**src/rtl/clock_set_ctrl.sv**
```systemverilog
// Time-setting controller for the 24-hour BCD clock: debounced MODE/INC buttons,
// RUN/SET_HR/SET_MIN/COMMIT editing of a shadow HH:MM, parallel load and blink masks.
module clock_set_ctrl #(
    parameter int DB_CYCLES = 20,
    parameter int RPT_DELAY = 100,
    parameter int RPT_RATE  = 25,
    parameter int BLINK_DIV = 50,
    parameter int IDLE_TO   = 2000
) (
    input  logic       clk,
    input  logic       rst,
    input  logic       btn_mode,
    input  logic       btn_inc,
    input  logic [3:0] cur_h_tens,
    input  logic [3:0] cur_h_ones,
    input  logic [3:0] cur_m_tens,
    input  logic [3:0] cur_m_ones,
    output logic       run_en,
    output logic       load,
    output logic [3:0] ld_h_tens,
    output logic [3:0] ld_h_ones,
    output logic [3:0] ld_m_tens,
    output logic [3:0] ld_m_ones,
    output logic [3:0] blink_mask,
    output logic [1:0] mode
);

    typedef enum logic [1:0] {
        RUN     = 2'b00,
        SET_HR  = 2'b01,
        SET_MIN = 2'b10,
        COMMIT  = 2'b11
    } state_t;

    localparam int DBW = $clog2(DB_CYCLES + 1);
    localparam int RMX = (RPT_DELAY > RPT_RATE) ? RPT_DELAY : RPT_RATE;
    localparam int RW  = $clog2(RMX + 1);
    localparam int BW  = $clog2(BLINK_DIV + 1);
    localparam int IW  = $clog2(IDLE_TO + 1);

    function automatic logic [7:0] inc_hour(input logic [3:0] t, input logic [3:0] o);
        if (t == 4'd2 && o == 4'd3) return 8'h00;
        else if (o == 4'd9)         return {t + 4'd1, 4'd0};
        else                        return {t, o + 4'd1};
    endfunction

    function automatic logic [7:0] inc_min(input logic [3:0] t, input logic [3:0] o);
        if (t == 4'd5 && o == 4'd9) return 8'h00;
        else if (o == 4'd9)         return {t + 4'd1, 4'd0};
        else                        return {t, o + 4'd1};
    endfunction

    // Bit 0 is MODE, bit 1 is INC.
    logic [1:0]     sync1, sync2, db, db_d;
    logic [DBW-1:0] db_cnt [2];

    always_ff @(posedge clk or negedge rst) begin
        if (!rst) begin
            sync1 <= '0;
            sync2 <= '0;
            db    <= '0;
            db_d  <= '0;
            for (int i = 0; i < 2; i++) db_cnt[i] <= '0;
        end else begin
            sync1 <= {btn_inc, btn_mode};
            sync2 <= sync1;
            db_d  <= db;
            for (int i = 0; i < 2; i++) begin
                if (sync2[i] == db[i]) begin
                    db_cnt[i] <= '0;
                end else if (db_cnt[i] == DBW'(DB_CYCLES - 1)) begin
                    db[i]     <= sync2[i];
                    db_cnt[i] <= '0;
                end else begin
                    db_cnt[i] <= db_cnt[i] + DBW'(1);
                end
            end
        end
    end

    state_t        state, state_nxt;
    logic [3:0]    sh_ht, sh_ho, sh_mt, sh_mo;
    logic [3:0]    sh_ht_nxt, sh_ho_nxt, sh_mt_nxt, sh_mo_nxt;
    logic          rpt_arm, rpt_on, rpt_arm_nxt, rpt_on_nxt;
    logic [RW-1:0] rpt_cnt, rpt_cnt_nxt;
    logic [BW-1:0] blink_cnt, blink_cnt_nxt;
    logic          phase, phase_nxt;
    logic [IW-1:0] idle_cnt, idle_cnt_nxt;
    logic          mode_press, inc_press, in_set, nxt_set, changing;
    logic          rpt_fire, mode_evt, inc_evt, idle_expire;

    always_comb begin
        mode_press  = db[0] & ~db_d[0];
        inc_press   = db[1] & ~db_d[1];
        in_set      = (state == SET_HR) || (state == SET_MIN);
        rpt_fire    = rpt_arm && db[1] &&
                      ((!rpt_on && rpt_cnt == RW'(RPT_DELAY - 1)) ||
                       ( rpt_on && rpt_cnt == RW'(RPT_RATE - 1)));
        mode_evt    = mode_press && (state != COMMIT);
        inc_evt     = (inc_press || rpt_fire) && !mode_press && in_set;
        idle_expire = in_set && (idle_cnt == IW'(IDLE_TO - 1));

        state_nxt = state;
        sh_ht_nxt = sh_ht;
        sh_ho_nxt = sh_ho;
        sh_mt_nxt = sh_mt;
        sh_mo_nxt = sh_mo;
        case (state)
            RUN: begin
                if (mode_evt) begin
                    state_nxt = SET_HR;
                    if ((cur_h_tens < 4'd2 && cur_h_ones <= 4'd9) ||
                        (cur_h_tens == 4'd2 && cur_h_ones <= 4'd3)) begin
                        sh_ht_nxt = cur_h_tens;
                        sh_ho_nxt = cur_h_ones;
                    end else begin
                        sh_ht_nxt = 4'd0;
                        sh_ho_nxt = 4'd0;
                    end
                    if (cur_m_tens <= 4'd5 && cur_m_ones <= 4'd9) begin
                        sh_mt_nxt = cur_m_tens;
                        sh_mo_nxt = cur_m_ones;
                    end else begin
                        sh_mt_nxt = 4'd0;
                        sh_mo_nxt = 4'd0;
                    end
                end
            end
            SET_HR: begin
                if (mode_evt)         state_nxt = SET_MIN;
                else if (inc_evt)     {sh_ht_nxt, sh_ho_nxt} = inc_hour(sh_ht, sh_ho);
                else if (idle_expire) state_nxt = RUN;
            end
            SET_MIN: begin
                if (mode_evt)         state_nxt = COMMIT;
                else if (inc_evt)     {sh_mt_nxt, sh_mo_nxt} = inc_min(sh_mt, sh_mo);
                else if (idle_expire) state_nxt = RUN;
            end
            default: state_nxt = RUN;
        endcase

        changing = (state_nxt != state);
        nxt_set  = (state_nxt == SET_HR) || (state_nxt == SET_MIN);

        // Repeat is armed only by a press accepted in a SET state, so holding INC
        // across a state change never resumes repeating.
        rpt_arm_nxt = rpt_arm;
        rpt_on_nxt  = rpt_on;
        rpt_cnt_nxt = rpt_cnt;
        if (changing || !db[1]) begin
            rpt_arm_nxt = 1'b0;
            rpt_on_nxt  = 1'b0;
            rpt_cnt_nxt = '0;
        end else if (inc_press && inc_evt) begin
            rpt_arm_nxt = 1'b1;
            rpt_on_nxt  = 1'b0;
            rpt_cnt_nxt = '0;
        end else if (rpt_fire) begin
            rpt_on_nxt  = 1'b1;
            rpt_cnt_nxt = '0;
        end else if (rpt_arm) begin
            rpt_cnt_nxt = rpt_cnt + RW'(1);
        end

        idle_cnt_nxt = '0;
        if (nxt_set && !changing && !inc_evt) idle_cnt_nxt = idle_cnt + IW'(1);

        blink_cnt_nxt = '0;
        phase_nxt     = 1'b0;
        if (nxt_set && !changing) begin
            if (blink_cnt == BW'(BLINK_DIV - 1)) begin
                phase_nxt = ~phase;
            end else begin
                blink_cnt_nxt = blink_cnt + BW'(1);
                phase_nxt     = phase;
            end
        end
    end

    always_ff @(posedge clk or negedge rst) begin
        if (!rst) begin
            state      <= RUN;
            sh_ht      <= '0;
            sh_ho      <= '0;
            sh_mt      <= '0;
            sh_mo      <= '0;
            rpt_arm    <= 1'b0;
            rpt_on     <= 1'b0;
            rpt_cnt    <= '0;
            blink_cnt  <= '0;
            phase      <= 1'b0;
            idle_cnt   <= '0;
            run_en     <= 1'b1;
            load       <= 1'b0;
            ld_h_tens  <= '0;
            ld_h_ones  <= '0;
            ld_m_tens  <= '0;
            ld_m_ones  <= '0;
            blink_mask <= '0;
            mode       <= 2'b00;
        end else begin
            state     <= state_nxt;
            sh_ht     <= sh_ht_nxt;
            sh_ho     <= sh_ho_nxt;
            sh_mt     <= sh_mt_nxt;
            sh_mo     <= sh_mo_nxt;
            rpt_arm   <= rpt_arm_nxt;
            rpt_on    <= rpt_on_nxt;
            rpt_cnt   <= rpt_cnt_nxt;
            blink_cnt <= blink_cnt_nxt;
            phase     <= phase_nxt;
            idle_cnt  <= idle_cnt_nxt;
            run_en    <= (state_nxt == RUN);
            load      <= (state_nxt == COMMIT);
            mode      <= state_nxt;
            if (state_nxt == COMMIT) begin
                ld_h_tens <= sh_ht_nxt;
                ld_h_ones <= sh_ho_nxt;
                ld_m_tens <= sh_mt_nxt;
                ld_m_ones <= sh_mo_nxt;
            end
            case (state_nxt)
                SET_HR:  blink_mask <= {phase_nxt, phase_nxt, 2'b00};
                SET_MIN: blink_mask <= {2'b00, phase_nxt, phase_nxt};
                default: blink_mask <= 4'b0000;
            endcase
        end
    end

endmodule

```
**config.mk**
```make
export PLATFORM = asap7
export DESIGN_NAME = clock_set_ctrl
export DESIGN_NICKNAME = d
export VERILOG_FILES = /design/src/rtl/clock_set_ctrl.sv
export SDC_FILE = /design/constraint.sdc
export NUM_CORES = 1
export LEC_CHECK = 0
export BUFFER_PORTS_ARGS = -buffer_cell BUFx2_ASAP7_75t_R
export CORE_MARGIN = 2.5
export CORE_UTILIZATION = 60
export CORNER = BC
export CTS_CLUSTER_SIZE = 30
export DETAILED_ROUTE_END_ITERATION = 8
export GPL_ROUTABILITY_DRIVEN = 0
export PLACE_DENSITY = 0.9
export SYNTH_ARGS = -nofsm -noshare
export SYNTH_HDL_FRONTEND = slang
export SYNTH_SLANG_ARGS = --single-unit
```
**constraint.sdc**
```tcl
# times in ps, capacitances in fF
create_clock -name clk -period 310 [get_ports clk]
set_input_delay 46.5 -clock clk [delete_from_list [all_inputs] [get_ports clk]]
set_output_delay 46.5 -clock clk [all_outputs]
set_load 1 [all_outputs]
```
==> impl_metrics.tcl, run 1 <==
set metrics [dict create \
    cp_max_fo 10 \
    numCtsBuffers 9 \
    period_share 0.890 \
    crit_arrival_ps 313 \
    p_leak_nw 35.4 \
    htree_num_levels 3 \
    synth.area.top_cells "DFFASRHQNx1 50%, AO21x1 5.0%, NAND2x1 4.2%" \
    final.setup.tns_ps 0 \
    diodes 0 \
    die_area_um2 233 \
    grt_pass1_wl_um 1980 \
    track_usage 0.0652 \
    slew-limit-headroom 0.621 \
    portBuffers 43 \
    finalHoldViolations 0 \
    grt_max_degree 36 \
    layout_min_cycle_time_ps 276 \
    ys_warn_count 1 \
    ys_top_cells_by_count "83 x DFFASRHQNx1, 58 x INVx1, 36 x AO21x1, 30 x NAND2x1, 24 x OA21x2" \
    syn_to_final_growth_pct 16.4 \
    grt_overflow 0 \
    yosys.cell_types.count 37 \
    synth_most_common_cell "DFFASRHQNx1" \
    drc 0 \
    grt_pass1_vias 4156 \
    initial_core_util 0.618 \
    status "completed" \
    synth_async_sr_flop_share 1.00 \
    maxCapViolCount 0 \
    path_class "reg2reg" \
    drtAntennaViolNets 0 \
    top_usage_layer "M3" \
    clk_latency_ps 49 \
    fill_cells 493 \
    skew_ps 4.30 \
    wl_m4_um 159 \
    viasPerCell 6.92 \
    layout-drive-gt1-share 0.281 \
    start_kind "flop" \
    drt_iter0_markers 159 \
    core_area_um2 102 \
    dpl.hpwl_um 929 \
    peakVddDrop_v 0.00469 \
    synth-seq-cells 83 \
    ys.flop_type "DFFASRHQNx1" \
    die_x_um 15.2 \
    grt_use_m4 0.0329 \
    io_pins 44 \
    clock_tree.root_cell "BUFx2" \
    avgSynthCellArea_um2 0.149 \
    worstMarginPinSlew_ps 121 \
    cts_sinks 83 \
    rsz0062_at_grt "false" \
    netlist_instances 424 \
    m2_usage 0.127 \
    yosysTopAreaCell "DFFASRHQNx1" \
    fin_nets 577 \
    setup_viol 0 \
    clk_pin_slew_ps 27 \
    yosysTopAreaCellShare 0.499 \
    power_mw 0.544 \
    die_h_um 15.2 \
    use_m3 0.136 \
    postCtsSetupBuffers 0 \
    dr_wl_m3_um 632 \
    clockBufferDepth 2 \
    first_pass_iters 4 \
    setup.worst_path.end_class "flop" \
    seq_area_frac_synth 0.499 \
    wl_um 1220 \
    worst_hold_path_type "in2reg" \
    fmax_mhz 3630 \
    num_rows 37 \
    syn-cell-area_um2 63.0 \
    wl_m2_um 375 \
    wl_per_cell_um 1.92 \
    power.density_nw_per_um2 7420 \
    cts_tree "done" \
    critPathRequiredTime_ps 347 \
    vias 4401 \
    maxSlewViolCount 0 \
]
-- worst max-delay path, stage by stage, from the launching register on --
cell and delay (ps):
DFFASRHQNx1 62, XNOR2x1 27, AO21x2 28, OR2x2 26
OA21x2 28, BUFx3 23, OR5x1 35, AOI21x1 11
OA22x2 18
-- cell usage in the layout (no fill, tap or decap), drive strengths merged, types with 4 or more instances in the layout --
master | Yosys | routed
DFFASRHQN | 83 | 83
OR3 | 23 | 23
OR5 | 4 | 4
BUF | 11 | 67
AO221 | 5 | 5
XNOR2 | 6 | 6
AO22 | 5 | 5
INV | 59 | 59
XOR2 | 9 | 9
NAND2 | 30 | 30
OA211 | 7 | 7
OR2 | 14 | 14
AO21 | 37 | 37
AND2 | 23 | 23
AND4 | 11 | 11
OAI21 | 12 | 12
NOR2 | 9 | 9
OA21 | 24 | 24
OR4 | 7 | 7
TIEHI | 1 | 83
AND3 | 23 | 23
-- area by class of cell --
class / count / area [um^2] / share of cell area
tie: 83 / 3.63 / 0.0495
timing repair buffer: 51 / 3.86 / 0.0527
clock buffer: 16 / 1.69 / 0.0231
multi-input combinational: 270 / 28.0 / 0.381
inverter: 59 / 2.60 / 0.0354
tap: 74 / 2.16 / 0.0294
sequential: 83 / 31.5 / 0.429
-- cell families after synthesis --
kind of cell	Yosys count	synth area share
AOI/OAI and AO/OA	106	0.186
buffers and inverters	70	0.0562
xor gates and xnor gates	15	0.0386
DFF	83	0.499
other	1	0.000694
and+or+nand+nor	149	0.219
-- metal layers --
metal  part of all wire  up-vias
M7                    0        -
M6                    0        0
M5                0.042        0
M4                 0.13       45
M3                 0.52      311
M2                 0.31     2406
M1                    -     1639
-- metrics by stage --
| stage | hold slack (ps) | setup slack, ps | area [um^2] | std cells | utilization |
|---|---|---|---|---|---|
| finish | 7.16 | 34.2 | 73.4 | 636 | 0.720 |
| global route | 2.27 | 29.2 | 73.4 | 636 | 0.720 |
| CTS | 4.61 | 37.5 | 73.4 | 636 | 0.720 |
| detailed placement | 31.6 | 42.2 | 71.5 | 618 | 0.702 |
| global placement | 31.5 | 46.8 | 71.5 | 618 | 0.702 |
| floorplan | 20.7 | 63.2 | 66.6 | 506 | - |
-- worst paths after layout --
path,depth (start not counted),slack [ps],start,endpoint
max,8,34,state[0],ld_m_ones[3]
min,2,7,btn_inc,sync1[1]
max reg2reg,8,34,state[0],ld_m_ones[3]
min reg2reg,1,32,sync1[0],sync2[0]
max in group asynchronous,2,220,rst,sh_mt[0]
min in group asynchronous,1,10,rst,db_cnt[1]
-- what timing repair did --
action / in CTS / in global routing
resized for setup: 0 / 0
endpoints found under the hold margin: 2 / 0
hold buffers: 2 / 0
-- flip-flops by register name (all words and copies together) (netlist names), 6 cells and up --
signal     cells
idle_cnt      11
db_cnt        10
rpt_cnt        7
blink_cnt      6
-- report_power, final --
group          leakage, nW  total (mW)  internal (mW)  switching, mW
combinational         25.7      0.0467         0.0186         0.0280
sequential            8.44       0.244          0.236        0.00801
clock                 1.28       0.253          0.123          0.130
total                 35.4       0.544          0.378          0.166
Power figures use the tool's default switching activity.
==> run 2: changes to the inputs <==
CORE_MARGIN = 1   (was 2.5)
==> impl_metrics.tcl, run 2 (synthesized netlist as in run 1, its figures left out) <==
set metrics [dict create \
    layout.cells.non_filler 634 \
    slew-limit-headroom 0.524 \
    track_usage 0.0983 \
    maxSlewViolCount 0 \
    worstMarginPinSlew_ps 152 \
    maxCapViolCount 0 \
    skew_ps 4.66 \
    layout_min_cycle_time_ps 282 \
    fill_cells 479 \
    clockBufferDepth 2 \
    drtAntennaViolNets 0 \
    cts_tree "done" \
    dp_slack_ps 39.0 \
    htree_num_levels 3 \
    wl_m4_um 134 \
    clk_latency_ps 49 \
    largest_reg_flops 11 \
    placed_cell_area_um2 71.4 \
    vias 4483 \
    die_h_um 12.2 \
    syn_to_final_growth_pct 15.8 \
    portBuffers 43 \
    viasPerCell 7.07 \
    top_register "idle_cnt" \
    grt_max_degree 43 \
    drt_iter0_markers 89 \
    setup.worst_path.end_class "flop" \
    postCtsSetupBuffers 0 \
    fmax_mhz 3550 \
    finalHoldViolations 0 \
    final_cell_mix "83 x DFFASRHQNx1, 83 x TIEHIx1, 58 x INVx1, 56 x BUFx2, 36 x AO21x1" \
    peakVddDrop_v 0.00364 \
    period_share 0.909 \
    critPathRequiredTime_ps 346 \
    numCtsBuffers 9 \
    fin_nets 575 \
    p_leak_nw 34.9 \
    drc 0 \
    wl_m2_um 375 \
    fin_area_um2 73.0 \
    die_area_um2 150 \
    dp.cells 616 \
    grt_pass1_wl_um 1930 \
    wl_per_cell_um 1.82 \
    final_util 0.716 \
    worst_hold_path_type "in2reg" \
    core_area_um2 102 \
    top_regs "idle_cnt (11), db_cnt (10), rpt_cnt (7)" \
    grt_overflow 0 \
    dr_wl_m3_um 611 \
    status "completed" \
    rsz0062_at_grt "false" \
    power.density_nw_per_um2 7070 \
    io_pins 44 \
    dpl.hpwl_um 861 \
    grt_pass1_vias 4201 \
    setup_viol 0 \
    num_rows 37 \
    power_mw 0.516 \
    cp_max_fo 15 \
    first_pass_iters 3 \
    cts_sinks 83 \
    whs_ps 5.33 \
    clock_tree.root_cell "BUFx2" \
    start_kind "flop" \
    final.setup.tns_ps 0 \
    wl_um 1160 \
    crit_arrival_ps 318 \
    initial_core_util 0.618 \
    die_x_um 12.2 \
    path_class "reg2reg" \
    clk_pin_slew_ps 30 \
    layout-drive-gt1-share 0.279 \
    setup_ws_ps 28.2 \
    diodes 0 \
]
[run 2: area by class of cell]
class	count	area, um^2	area share
clock buffers	13	1.21	0.0166
clock inverters	3	0.248	0.00340
inverters	59	2.60	0.0356
multi-input cells	270	28.0	0.383
flip-flops and latches	83	31.5	0.431
well taps	74	2.16	0.0296
tie cells	83	3.63	0.0498
repair buffers	49	3.69	0.0506
[run 2: path summary, 6_finish.rpt]
kind	from	endpoint	depth (start not counted)	slack, ps
worst max-delay path	rpt_cnt[1]	rpt_cnt[4]	7	28
worst min-delay path	btn_inc	sync1[1]	2	5
worst max register to register	rpt_cnt[1]	rpt_cnt[4]	7	28
worst min register to register	sync1[0]	sync2[0]	1	32
max in group asynchronous	rst	ld_h_ones[3]	2	220
min in group asynchronous	rst	idle_cnt[7]	1	15
[run 2: critical path, stage by stage (launching register included)]
cell         delay, ps
DFFASRHQNx1         59
OR2x2               25
OR3x1               21
OA33x2              34
OA21x2              36
NAND2x1             28
AND4x1              37
OA211x2             22
[run 2: what timing repair did]
item                       CTS  global route
resized for setup            0             0
hold buffers                 2             0
setup endpoints to repair    0             0
hold endpoints to repair     2             0
[run 2: routing by layer]
layer | part of all wire | track usage | vias up
M1 | - | - | 1635
M2 | 0.32 | 0.209 | 2474
M3 | 0.53 | 0.208 | 334
M4 | 0.12 | 0.0377 | 40
M5 | 0.029 | 0.0265 | 0
M6 | 0 | 0 | 0
M7 | 0 | 0 | -
[run 2: where the power goes]
| part | switching [mW] | internal (mW) |
|---|---|---|
| Clock | 0.136 | 0.0892 |
| Combinational | 0.0278 | 0.0183 |
| Sequential | 0.00799 | 0.236 |
| Total | 0.172 | 0.344 |
